<file path="src/rtl/lsu_seq.sv">
// Sequential load/store unit: one memory op per handshake, req/gnt/rvalid bus, extended load writeback.
// Optional feature macro: LSU_MISALIGN_TRAP_EN (trap misaligned half/word accesses instead of aligning them).

`ifndef MEM_NOP
`define MEM_NOP 4'd0
`endif
`ifndef LB
`define LB      4'd1
`endif
`ifndef LH
`define LH      4'd2
`endif
`ifndef LW
`define LW      4'd3
`endif
`ifndef LBU
`define LBU     4'd4
`endif
`ifndef LHU
`define LHU     4'd5
`endif
`ifndef SB
`define SB      4'd6
`endif
`ifndef SH
`define SH      4'd7
`endif
`ifndef SW
`define SW      4'd8
`endif

module lsu_seq #(
    parameter int DATA_WIDTH = 32,
    parameter int ADDR_WIDTH = 32,
    parameter int BE_WIDTH   = DATA_WIDTH / 8
) (
    input  logic                  clk_i,
    input  logic                  rst_i,
    input  logic                  req_valid_i,
    output logic                  req_ready_o,
    input  logic [3:0]            req_op_i,
    input  logic [ADDR_WIDTH-1:0] req_addr_i,
    input  logic [DATA_WIDTH-1:0] req_wdata_i,
    input  logic [4:0]            req_rd_i,
    output logic                  busy_o,
    output logic                  bus_req_o,
    output logic                  bus_we_o,
    output logic [ADDR_WIDTH-1:0] bus_addr_o,
    output logic [BE_WIDTH-1:0]   bus_be_o,
    output logic [DATA_WIDTH-1:0] bus_wdata_o,
    input  logic                  bus_gnt_i,
    input  logic                  bus_rvalid_i,
    input  logic [DATA_WIDTH-1:0] bus_rdata_i,
    input  logic                  bus_err_i,
    output logic                  wb_we_o,
    output logic [4:0]            wb_rd_o,
    output logic [DATA_WIDTH-1:0] wb_data_o,
    output logic                  err_o
);

    localparam int OFF_W = $clog2(BE_WIDTH);

    localparam logic [1:0] ST_IDLE = 2'd0;
    localparam logic [1:0] ST_REQ  = 2'd1;
    localparam logic [1:0] ST_WAIT = 2'd2;

    // Access size encoding: 0 byte, 1 half, 2 word.
    localparam logic [1:0] SZ_BYTE = 2'd0;
    localparam logic [1:0] SZ_HALF = 2'd1;
    localparam logic [1:0] SZ_WORD = 2'd2;

    logic [1:0]       state_reg;
    logic [1:0]       size_reg;
    logic             sign_reg;
    logic             load_reg;
    logic [OFF_W-1:0] off_reg;
    logic [4:0]       rd_reg;

    logic             op_valid;
    logic             op_load;
    logic             op_signed;
    logic [1:0]       op_size;
    logic             accept;
    logic             misalign_trap;

    logic [OFF_W-1:0]      off_raw;
    logic [OFF_W-1:0]      off_eff;
    logic [BE_WIDTH-1:0]   be_base;
    logic [BE_WIDTH-1:0]   be_new;
    logic [DATA_WIDTH-1:0] wdata_shift;
    logic [DATA_WIDTH-1:0] wdata_lane;
    logic [DATA_WIDTH-1:0] rdata_shift;
    logic [DATA_WIDTH-1:0] load_ext;
    logic                  sign_fill;

    assign req_ready_o = (state_reg == ST_IDLE) && !busy_o;
    assign accept      = req_valid_i && req_ready_o;

    // Unknown op codes decode exactly like MEM_NOP: accepted and dropped.
    always_comb begin
        op_valid  = 1'b0;
        op_load   = 1'b0;
        op_signed = 1'b0;
        op_size   = SZ_BYTE;
        case (req_op_i)
            `LB:  begin op_valid = 1'b1; op_load = 1'b1; op_signed = 1'b1; op_size = SZ_BYTE; end
            `LH:  begin op_valid = 1'b1; op_load = 1'b1; op_signed = 1'b1; op_size = SZ_HALF; end
            `LW:  begin op_valid = 1'b1; op_load = 1'b1; op_signed = 1'b1; op_size = SZ_WORD; end
            `LBU: begin op_valid = 1'b1; op_load = 1'b1; op_size = SZ_BYTE; end
            `LHU: begin op_valid = 1'b1; op_load = 1'b1; op_size = SZ_HALF; end
            `SB:  begin op_valid = 1'b1; op_size = SZ_BYTE; end
            `SH:  begin op_valid = 1'b1; op_size = SZ_HALF; end
            `SW:  begin op_valid = 1'b1; op_size = SZ_WORD; end
            default: ;
        endcase
    end

    assign off_raw = req_addr_i[OFF_W-1:0];

    always_comb begin
        off_eff = off_raw;
        if (op_size == SZ_HALF) begin
            off_eff[0] = 1'b0;
        end else if (op_size == SZ_WORD) begin
            off_eff[1:0] = 2'b00;
        end
    end

`ifdef LSU_MISALIGN_TRAP_EN
    assign misalign_trap = ((op_size == SZ_HALF) && off_raw[0]) ||
                           ((op_size == SZ_WORD) && (off_raw[1:0] != 2'b00));
`else
    assign misalign_trap = 1'b0;
`endif

    always_comb begin
        case (op_size)
            SZ_BYTE: be_base = BE_WIDTH'(4'b0001);
            SZ_HALF: be_base = BE_WIDTH'(4'b0011);
            default: be_base = BE_WIDTH'(4'b1111);
        endcase
    end

    assign be_new      = be_base << off_eff;
    assign wdata_shift = req_wdata_i << {off_eff, 3'b000};

    // Lanes outside the enabled bytes are driven to zero rather than carrying stray store bits.
    genvar gi;
    generate
        for (gi = 0; gi < BE_WIDTH; gi++) begin : g_wlane
            assign wdata_lane[gi*8 +: 8] = be_new[gi] ? wdata_shift[gi*8 +: 8] : 8'h00;
        end
    endgenerate

    assign rdata_shift = bus_rdata_i >> {off_reg, 3'b000};

    always_comb begin
        case (size_reg)
            SZ_BYTE: sign_fill = sign_reg & rdata_shift[7];
            SZ_HALF: sign_fill = sign_reg & rdata_shift[15];
            default: sign_fill = sign_reg & rdata_shift[31];
        endcase
    end

    // Each result bit is either a returned data bit or the extension fill, depending on access size.
    generate
        for (gi = 0; gi < DATA_WIDTH; gi++) begin : g_ext
            if (gi < 8) begin : g_byte
                assign load_ext[gi] = rdata_shift[gi];
            end else if (gi < 16) begin : g_half
                assign load_ext[gi] = (size_reg != SZ_BYTE) ? rdata_shift[gi] : sign_fill;
            end else if (gi < 32) begin : g_word
                assign load_ext[gi] = (size_reg == SZ_WORD) ? rdata_shift[gi] : sign_fill;
            end else begin : g_upper
                assign load_ext[gi] = sign_fill;
            end
        end
    endgenerate

    always_ff @(posedge clk_i) begin
        if (!rst_i) begin
            state_reg   <= ST_IDLE;
            size_reg    <= SZ_BYTE;
            sign_reg    <= 1'b0;
            load_reg    <= 1'b0;
            off_reg     <= '0;
            rd_reg      <= '0;
            busy_o      <= 1'b0;
            bus_req_o   <= 1'b0;
            bus_we_o    <= 1'b0;
            bus_addr_o  <= '0;
            bus_be_o    <= '0;
            bus_wdata_o <= '0;
            wb_we_o     <= 1'b0;
            wb_rd_o     <= '0;
            wb_data_o   <= '0;
            err_o       <= 1'b0;
        end else begin
            wb_we_o <= 1'b0;
            err_o   <= 1'b0;
            case (state_reg)
                ST_IDLE: begin
                    if (accept && op_valid) begin
                        busy_o <= 1'b1;
                        if (misalign_trap) begin
                            err_o <= 1'b1;
                        end else begin
                            state_reg   <= ST_REQ;
                            bus_req_o   <= 1'b1;
                            bus_we_o    <= !op_load;
                            bus_addr_o  <= {req_addr_i[ADDR_WIDTH-1:OFF_W], {OFF_W{1'b0}}};
                            bus_be_o    <= be_new;
                            bus_wdata_o <= wdata_lane;
                            size_reg    <= op_size;
                            sign_reg    <= op_signed;
                            load_reg    <= op_load;
                            off_reg     <= off_eff;
                            rd_reg      <= req_rd_i;
                        end
                    end else begin
                        // Busy covers the response-pulse cycle, then drops here.
                        busy_o <= 1'b0;
                    end
                end
                ST_REQ: begin
                    if (bus_gnt_i) begin
                        bus_req_o <= 1'b0;
                        state_reg <= ST_WAIT;
                    end
                end
                ST_WAIT: begin
                    if (bus_rvalid_i) begin
                        state_reg <= ST_IDLE;
                        if (bus_err_i) begin
                            err_o <= 1'b1;
                        end else if (load_reg) begin
                            wb_we_o   <= 1'b1;
                            wb_rd_o   <= rd_reg;
                            wb_data_o <= load_ext;
                        end
                    end
                end
                default: begin
                    state_reg <= ST_IDLE;
                end
            endcase
        end
    end

endmodule

</file>
<file path="config.mk">
export PLATFORM = asap7
export DESIGN_NAME = lsu_seq
export DESIGN_NICKNAME = d
export VERILOG_FILES = /design/src/rtl/lsu_seq.sv
export SDC_FILE = /design/constraint.sdc
export NUM_CORES = 1
export LEC_CHECK = 0
export BUFFER_PORTS_ARGS = -buffer_cell BUFx4_ASAP7_75t_R
export CAP_MARGIN = 20
export CELL_PAD_IN_SITES_DETAIL_PLACEMENT = 1
export CELL_PAD_IN_SITES_GLOBAL_PLACEMENT = 2
export CORE_UTILIZATION = 34
export CORNER = TC
export DETAILED_ROUTE_END_ITERATION = 8
export PLACE_DENSITY_LB_ADDON = 0.15
export SLEW_MARGIN = 5
export SYNTH_ARGS = -nofsm -noshare
export SYNTH_HDL_FRONTEND = slang
export SYNTH_SLANG_ARGS = --single-unit
</file>
<file path="constraint.sdc">
# times in ps, capacitances in fF
create_clock -name clk_i -period 630 [get_ports clk_i]
set_clock_uncertainty 20 [all_clocks]
set_input_delay 31.5 -clock clk_i [delete_from_list [all_inputs] [get_ports clk_i]]
set_output_delay 31.5 -clock clk_i [all_outputs]
set_load 0.5 [all_outputs]
</file>
Yosys cells after proc, flatten, opt, wreduce, memory -nomap -nowiden
Index checks and enable logic that the tools add are counted.

Register bits after elaboration: 121. Output and inout port bits: 111. Word-level logic and storage cells: 111.

Equal/unequal tests: 17. Shift-type cells: 3. Mux-type cells: 47. Bitwise gates (word level): 7. Reduce and logical (&&, ||, !) cells: 21.

Operators by type and width (number): two-way mux 1 bit (34); two-way mux 8 bit (4); left shift 32 x 5 -> 32 bit (1); >> shifter 32 x 5 -> 32 bit (1); equality test 4 x 3 -> 1 bit (second input constant) (4); AND reduction 3 bit (3); equality test 4 x 2 -> 1 bit (second input constant) (2); two-way mux 2 bit (4); one-hot mux 4 bit (2 select lines) (1); OR reduction 8 bit (1); equality test 2 x 1 -> 1 bit (second input constant) (3); equality test 2 bit (second input constant) (3); zero test 2 bit (3); one-hot mux 2 bit (3 select lines) (1); OR reduction 3 bit (2); OR reduction 5 bit (1); equality test 4 x 1 -> 1 bit (second input constant) (1); equality test 4 bit (second input constant) (1); inequality test 2 bit (second input constant) (2); NOT 1 bit (4); one-hot mux 1 bit (2 select lines) (2); one-hot mux 2 bit (2 select lines) (1); AND reduction 4 bit (1); nonzero test 2 bit (2); other kinds (8) (13).

Longest topological paths before layout
Gate-level depths: netlist of run 1.

Depth after elaboration: 8. Mapped depth: 9. Depth with buffers taken out: 6.

Worst setup path before layout of run 1
No wires, ideal clock.

Path type: register to register. From: reg state_reg[0]. To: reg bus_wdata_o[24]. Arrival time: 269.8 ps. Path slack: 320.1 ps. Stages on the path, launching flop included: 9. Buffers on the path: 2. Period minus slack after synthesis: 309.9 ps. Cells stage by stage: DFFHQNx1 AND3x1 BUFx3 AND2x2 NAND2x1 AO221x1 BUFx3 OAI22x1 OA211x2.

Longest elaborated chain between the ends: 5.

RTL lines: start, declared (line 72) `logic [1:0] state_reg;`; start signal, assigned (line 182) `state_reg <= ST_IDLE;`; start signal, assigned (line 208) `state_reg <= ST_REQ;`; start signal, assigned (line 228) `state_reg <= ST_WAIT;`; zero test 2 bit (line 96) `assign req_ready_o = (state_reg == ST_IDLE) && !busy_o;`; logical AND 1 bit (line 96); named net req_ready_o (line 40) `output logic req_ready_o,`; logical AND 1 bit (line 97) `assign accept = req_valid_i && req_ready_o;`; logical AND 1 bit (line 203) `if (accept && op_valid) begin`; AND reduction 2 bit (no source line); end signal, assigned (line 213) `bus_wdata_o <= wdata_lane;`; end, declared (line 50) `output logic [DATA_WIDTH-1:0] bus_wdata_o,`.

The timed path passes the listed nets, and every way through them passes these cells. A chain may end at the register's enable or synchronous reset.

Worst setup path after layout of run 1
From: reg state_reg[0]. To: reg bus_wdata_o[6].

Longest elaborated chain between the ends: 5.

RTL lines (line): zero test 2 bit (*) (96, 201); logical AND 1 bit (96); logical AND 1 bit (97); logical AND 1 bit (203); AND reduction 2 bit (no source line) (*).

Every way passes the cells marked *; elsewhere a longest branch is shown, timed or not.

==> impl_metrics.csv, run 1 <==
group,metric,value,unit
final_layout,layout-drive-gt1-share,56.8,%
sta,post-route-period-util,77.7,%
pwr,p_per_area,5320,nW/um^2
setup_path,worst-path-buf-inv,1,
global_routing,grt_pass1_wl,4350,microns
yosys,synth-seq-cells,121,
detailed_routing,route.detailed.wl_per_inst,2.27,microns
detailed_routing,wirelength,2840,microns
floorplan,core_area,263,sq um
cts,clk_path_buf_depth,2,
pwr,ir_drop,0.00192,V
final_layout,reg_top3,"bus_wdata_o (32), wb_data_o (32), bus_addr_o (30)",
setup_path,criticalPathCategory,"reg -> reg",
floorplan,row_count,60,
cts,ctsHtreeMaxLevel,4,
yosys,avgSynthCellArea,0.122,sq um
setup_path,critPathMaxStageDelay,104,ps
floorplan,die_w,18.3,microns
detailed_routing,post-route-drc-count,0,
setup_path,cpMostUsedCell,"AND2x2",
cts,cts_buffers,17,
final_layout,layout_common_cells,"BUFx4 (220), BUFx2 (192), INVx1 (134), DFFHQNx1 (121), AO21x1 (88)",
final_layout,syn2layout_area_growth,46.1,%
floorplan,start_util,34.4,%
sta,fin_setup_tns,0,ps
cts,clockRootBuffer,"BUFx4",
detailed_routing,via_count,8369,
worst_hold_path,hold_class,"in -> reg",
sta,period_minus_slack,490,ps
setup_path,path_max_fanout,48,
yosys,synthDistinctLibCells,32,
sta,max_freq,2040,MHz
global_routing,grt_overflow,0,
yosys,netlist_instances,746,
sta,rsz0062_at_grt,"false",
sta,relSlewSlack,20.6,%
cts,numClockSinks,121,
floorplan,io_pins,222,
cts,cts_tree,"built",
sta,setup_violations,0,
setup_path,critPathTopFamily,"simple AND/OR/NAND/NOR gates",
setup_path,critPathSlowestCell,"NAND2x1",
place,routabilityCongestion,0.543,
sta,fin_hold_ws,4.23,ps
final_layout,final_common_cell,"BUFx4",
pwr,seq_power_share,35.5,%
cts,clock_latency,83,ps
yosys,ys_seq_area_share,38.9,%
yosys,yosys_warnings,1,
pwr,pwr-share-clk,43.3,%
detailed_routing,ant_nets,0,
pwr,cellInternalPower,0.534,mW
detailed_routing,viasPerCell,6.68,
pwr,cellLeakagePower,137,nW
place,port_buffers,219,
sta,final-hold-violation-count,0,
setup_path,cp.required,678,ps
setup_path,path_cells,"AND3x1, AND2x2, NAND2x1, BUFx3, AND2x2, OA21x2",
status,status,"finished, final reports clean",
floorplan,die_h,18.3,microns
yosys,syn_area,90.7,sq um
global_routing,grt_use_total,10.0,%
setup_path,endpoint_kind,"flip-flop",
place,place_hpwl,1920,microns
detailed_routing,drt_iter0_markers,153,
run,max-cap-violations,0,
pwr,p_sw,0.172,mW
setup_path,cp-start-kind,"flip-flop",
floorplan,die_area,336,sq um
cts,cts.clk_slew.worst_paths,15,ps
sta,worst_pin_slew,254,ps
setup_path,arrival,538,ps
final_layout,nets,1231,
final_layout,n_antenna_cell,0,
global_routing,grt_start_max_net_pins,120,
global_routing,grt_pass1_vias,8297,
pwr,combPwrFrac,21.2,%
sta,maxSlewViolCount,0,
pwr,switching_share,24.3,%
detailed_routing,first_pass_iters,4,
[metal layers]
| layer | vias to the layer above | global-route usage, % | routed length, microns |
|---|---|---|---|
| M6 | 0 | 0 | 0 |
| M3 | 492 | 20.2 | 1390 |
| M5 | 2 | 3.11 | 125 |
| M1 | 3296 | - | - |
| M7 | - | 0 | 0 |
| M4 | 150 | 3.80 | 231 |
| M2 | 4429 | 21.8 | 1100 |
[repair_timing]
action                                 CTS  global route
hold buffers                           172            19
gates resized for setup                  0             0
endpoints found under the hold margin   85            19
setup buffers                            0             0
[layout make-up]
cell class	count	area (sq um)
fill	1892	131
multi-input combinational	429	44.7
timing repair buffer	414	36.6
sequential	121	35.3
clock buffer	27	6.04
inverter	135	5.92
tap	120	3.50
clock inverter	4	0.365
tie	2	0.0875
[metrics by stage]
step                      utilization (%)  worst slack (ps)  std cells  instance area (sq um)  power [mW]
after global placement               42.6               174       1030                    112       0.383
after floorplan                         -               320        747                   90.7       0.342
after global routing                 50.3               124       1252                    133       0.723
final                                50.3               140       1252                    133       0.705
after detailed placement             42.6               164       1030                    112       0.384
after CTS                            49.8               151       1233                    131       0.706
[synthesized netlist by cell type (all sizes together)]
cell type | n | share of area [%]
OAI22 | 7 | 1.1
OA21 | 50 | 5.6
OR2 | 1 | 0.096
OR5 | 1 | 0.13
OAI21 | 16 | 2.1
NAND2 | 22 | 2.1
OA211 | 87 | 11
AO32 | 10 | 1.3
TIELO | 1 | 0.048
AO21 | 88 | 8.5
AOI211 | 8 | 1.5
AO221 | 9 | 1.4
AND2 | 56 | 5.5
AO211 | 1 | 0.26
AND5 | 1 | 0.13
NOR2 | 15 | 1.4
AND4 | 1 | 0.11
INV | 135 | 6.5
BUF | 60 | 5.2
OR3 | 3 | 0.29
AND3 | 30 | 2.9
AO22 | 16 | 2.3
XNOR2 | 1 | 0.18
AOI21 | 3 | 0.39
AOI221 | 1 | 0.23
DFFHQN | 121 | 39
NOR3 | 1 | 0.32
AOI22 | 1 | 0.16
[cells by family (layout without fill, tap and decap cells)]
| logic type | count (synthesis) | in the layout | share of synthesized area [%] |
|---|---|---|---|
| other | 1 | 2 | 0.0482 |
| AO/OA/AOI/OAI | 297 | 297 | 36.1 |
| buffers and inverters | 195 | 580 | 11.8 |
| XOR/XNOR | 1 | 1 | 0.177 |
| flip-flops | 121 | 121 | 38.9 |
| AND/OR/NAND/NOR | 131 | 131 | 13.0 |
[worst register-to-register path: stages, from the launching register on]
cell	delay [ps]
DFFHQNx1	72
AND3x1	32
AND2x2	66
NAND2x1	115
BUFx3	69
AND2x2	80
OA21x2	22
[final timing paths]
check        cells after the start  slack [ps]                    startpoint                            to
max                              6         140     state_reg[0]$_SDFFE_PN0P_   bus_wdata_o[6]$_SDFFE_PN0P_
min                              4           4                req_wdata_i[9]   bus_wdata_o[9]$_SDFFE_PN0P_
max reg2reg                      6         140     state_reg[0]$_SDFFE_PN0P_   bus_wdata_o[6]$_SDFFE_PN0P_
min reg2reg                      2          48  bus_wdata_o[17]$_SDFFE_PN0P_  bus_wdata_o[17]$_SDFFE_PN0P_
[power groups by stage]
stage	clock network, mW	logic (mW)	registers, mW
2_1_floorplan	0	0.0870	0.255
3_3_place_gp	0	0.126	0.257
3_5_place_dp	0	0.127	0.257
4_1_cts	0.308	0.147	0.250
5_1_grt	0.316	0.157	0.250
6_report	0.306	0.150	0.250
Note: power is estimated with default switching activity, not from simulation.
==> run 2, diff against run 1 <==
--- a/config.mk
+++ b/config.mk
@@ -9,7 +9,7 @@
 export CAP_MARGIN = 20
 export CELL_PAD_IN_SITES_DETAIL_PLACEMENT = 1
 export CELL_PAD_IN_SITES_GLOBAL_PLACEMENT = 2
-export CORE_UTILIZATION = 34
+export CORE_UTILIZATION = 32
 export CORNER = TC
 export DETAILED_ROUTE_END_ITERATION = 8
 export PLACE_DENSITY_LB_ADDON = 0.15
==> constraint.sdc (replaced) <==
# times in ps, capacitances in fF
create_clock -name clk_i -period 480 [get_ports clk_i]
set_clock_uncertainty 20 [all_clocks]
set_input_delay 24 -clock clk_i [delete_from_list [all_inputs] [get_ports clk_i]]
set_output_delay 24 -clock clk_i [all_outputs]
set_load 0.5 [all_outputs]
==> impl_metrics.csv, run 2 (synthesis results as in run 1) <==
group,metric,value,unit
status,status,"finished, final reports clean",
final_layout,n_antenna_cell,0,
sta,period_minus_slack,433,ps
place,postPlaceCellArea,113,sq um
place,dp_slack,76.8,ps
sta,post-route-period-util,90.1,%
run,max-cap-violations,0,
global_routing,grt_pass1_wl,4540,microns
setup_path,path_cells,"AND3x1, AND2x2, NAND2x1, BUFx6f, AO221x1, OAI22x1, OA211x2, BUFx2",
setup_path,critPathTopFamily,"compound AO/OA/AOI/OAI gates",
cts,clockRootBuffer,"BUFx4",
final_layout,multiInputGateArea,44.7,sq um
detailed_routing,post-route-drc-count,0,
global_routing,grt_use_total,9.92,%
setup_path,r2r-end,"bus_wdata_o[31]$_SDFFE_PN0P_",
setup_path,endpoint_kind,"flip-flop",
detailed_routing,route.detailed.wl_per_inst,2.25,microns
pwr,ir_drop,0.00273,V
detailed_routing,viasPerCell,6.65,
place,routabilityCongestion,0.547,
worst_hold_path,hold_class,"in -> reg",
floorplan,io_pins,222,
setup_path,cp-start-kind,"flip-flop",
floorplan,row_count,62,
setup_path,criticalPathCategory,"reg -> reg",
floorplan,core_area,281,sq um
floorplan,die_w,18.8,microns
worst_hold_path,holdPathEnd,"wb_data_o[5]$_SDFFE_PN0P_",
place,dpl.cell_count,1040,
worst_hold_path,hp-start,"bus_rdata_i[5]",
global_routing,grt_start_max_net_pins,120,
final_layout,final_common_cell,"BUFx2",
detailed_routing,ant_nets,0,
final_layout,reg_top3,"bus_wdata_o (32), wb_data_o (32), bus_addr_o (30)",
final_layout,fin_area,136,sq um
floorplan,die_h,18.8,microns
pwr,cellLeakagePower,142,nW
detailed_routing,first_pass_iters,4,
cts,cts_tree,"built",
final_layout,final_core_util,48.4,%
floorplan,start_util,32.3,%
sta,worst_pin_slew,264,ps
floorplan,die_area,355,sq um
detailed_routing,wirelength,2920,microns
setup_path,critPathSlowestCell,"AO221x1",
final_layout,layout_common_cells,"BUFx2 (224), BUFx4 (220), INVx1 (134), DFFHQNx1 (121), AO21x1 (88)",
final_layout,layout-drive-gt1-share,58.3,%
setup_path,rr_startpoint,"state_reg[0]$_SDFFE_PN0P_",
setup_path,path_max_fanout,46,
final_layout,nets,1270,
global_routing,grt_overflow,0,
setup_path,worst-path-buf-inv,2,
final_layout,nFillCells,1964,
setup_path,ff2ff_path_depth,8,
sta,max_freq,2310,MHz
detailed_routing,drt_iter0_markers,180,
sta,finalWorstSetupSlack,47.5,ps
cts,numClockSinks,121,
cts,cts_buffers,17,
final_layout,syn2layout_area_growth,50.0,%
setup_path,cp.required,530,ps
cts,cts.clk_slew.worst_paths,15,ps
global_routing,grt_pass1_vias,8573,
sta,final-hold-violation-count,0,
sta,maxSlewViolCount,0,
cts,clock_latency,83,ps
sta,rsz0062_at_grt,"false",
cts,ctsHtreeMaxLevel,4,
setup_path,critPathMaxStageDelay,79,ps
place,place_hpwl,1970,microns
final_layout,finalNonFillerCells,1296,
sta,fin_setup_tns,0,ps
worst_hold_path,worstHoldPathCells,5,
final_layout,regArea,35.3,sq um
sta,setup_violations,0,
cts,cts_resized,0,
pwr,p_per_area,6930,nW/um^2
place,port_buffers,219,
detailed_routing,via_count,8616,
sta,relSlewSlack,17.4,%
setup_path,arrival,482,ps
cts,clk_path_buf_depth,2,
setup_path,r2r_slack,47,ps
-- run 2: final cells by class --
class	count	share of cell area [%]
clock inverters	6	0.611
clock buffers	26	4.38
repair buffers	453	29.2
inverters	135	4.35
well taps	124	2.66
flip-flops and latches	121	25.9
tie cells	2	0.0643
multi-input cells	429	32.9
-- run 2: timing repair --
action	CTS	global route
setup buffers	0	0
endpoints found under the hold margin	93	9
hold buffers	214	10
-- run 2: metrics by stage --
stage	total power, mW	hold WS, ps
after floorplan	0.449	13.6
after global placement	0.505	41.2
after detailed placement	0.506	41.4
after CTS	0.945	0.544
after global routing	0.967	0.279
final	0.943	2.94
-- run 2: routing by layer --
| metal | wire (microns) | track usage, % | vias up |
|---|---|---|---|
| M7 | 0 | 0 | - |
| M3 | 1380 | 19.6 | 480 |
| M5 | 121 | 3.42 | 0 |
| M6 | 0 | 0 | 0 |
| M2 | 1190 | 22.0 | 4625 |
| M1 | - | - | 3375 |
| M4 | 225 | 3.40 | 136 |
-- run 2: tightest hold or removal path: stages --
cell     delay, ps
BUFx4           22
NAND2x1          9
OA211x2         23
OAI21x1          8
OA211x2         32
-- run 2: power by group --
part,switching (mW),internal [mW],total (mW)
clock,0.140,0.270,0.410
sequential,0.00652,0.320,0.327
combinational,0.0886,0.118,0.207
-- run 2: how the worst max path moves through the flow --
stage	start	endpoint	slack, ps	depth (start not counted)
after global routing	state_reg[0]$_SDFFE_PN0P_	bus_wdata_o[26]$_SDFFE_PN0P_	35	8
after CTS	state_reg[0]$_SDFFE_PN0P_	bus_wdata_o[29]$_SDFFE_PN0P_	61	8
after detailed placement	state_reg[0]$_SDFFE_PN0P_	bus_wdata_o[29]$_SDFFE_PN0P_	77	7
after floorplan	state_reg[0]$_SDFFE_PN0P_	bus_wdata_o[24]$_SDFFE_PN0P_	170	8
final	state_reg[0]$_SDFFE_PN0P_	bus_wdata_o[31]$_SDFFE_PN0P_	47	8
after global placement	state_reg[0]$_SDFFE_PN0P_	bus_wdata_o[26]$_SDFFE_PN0P_	84	7
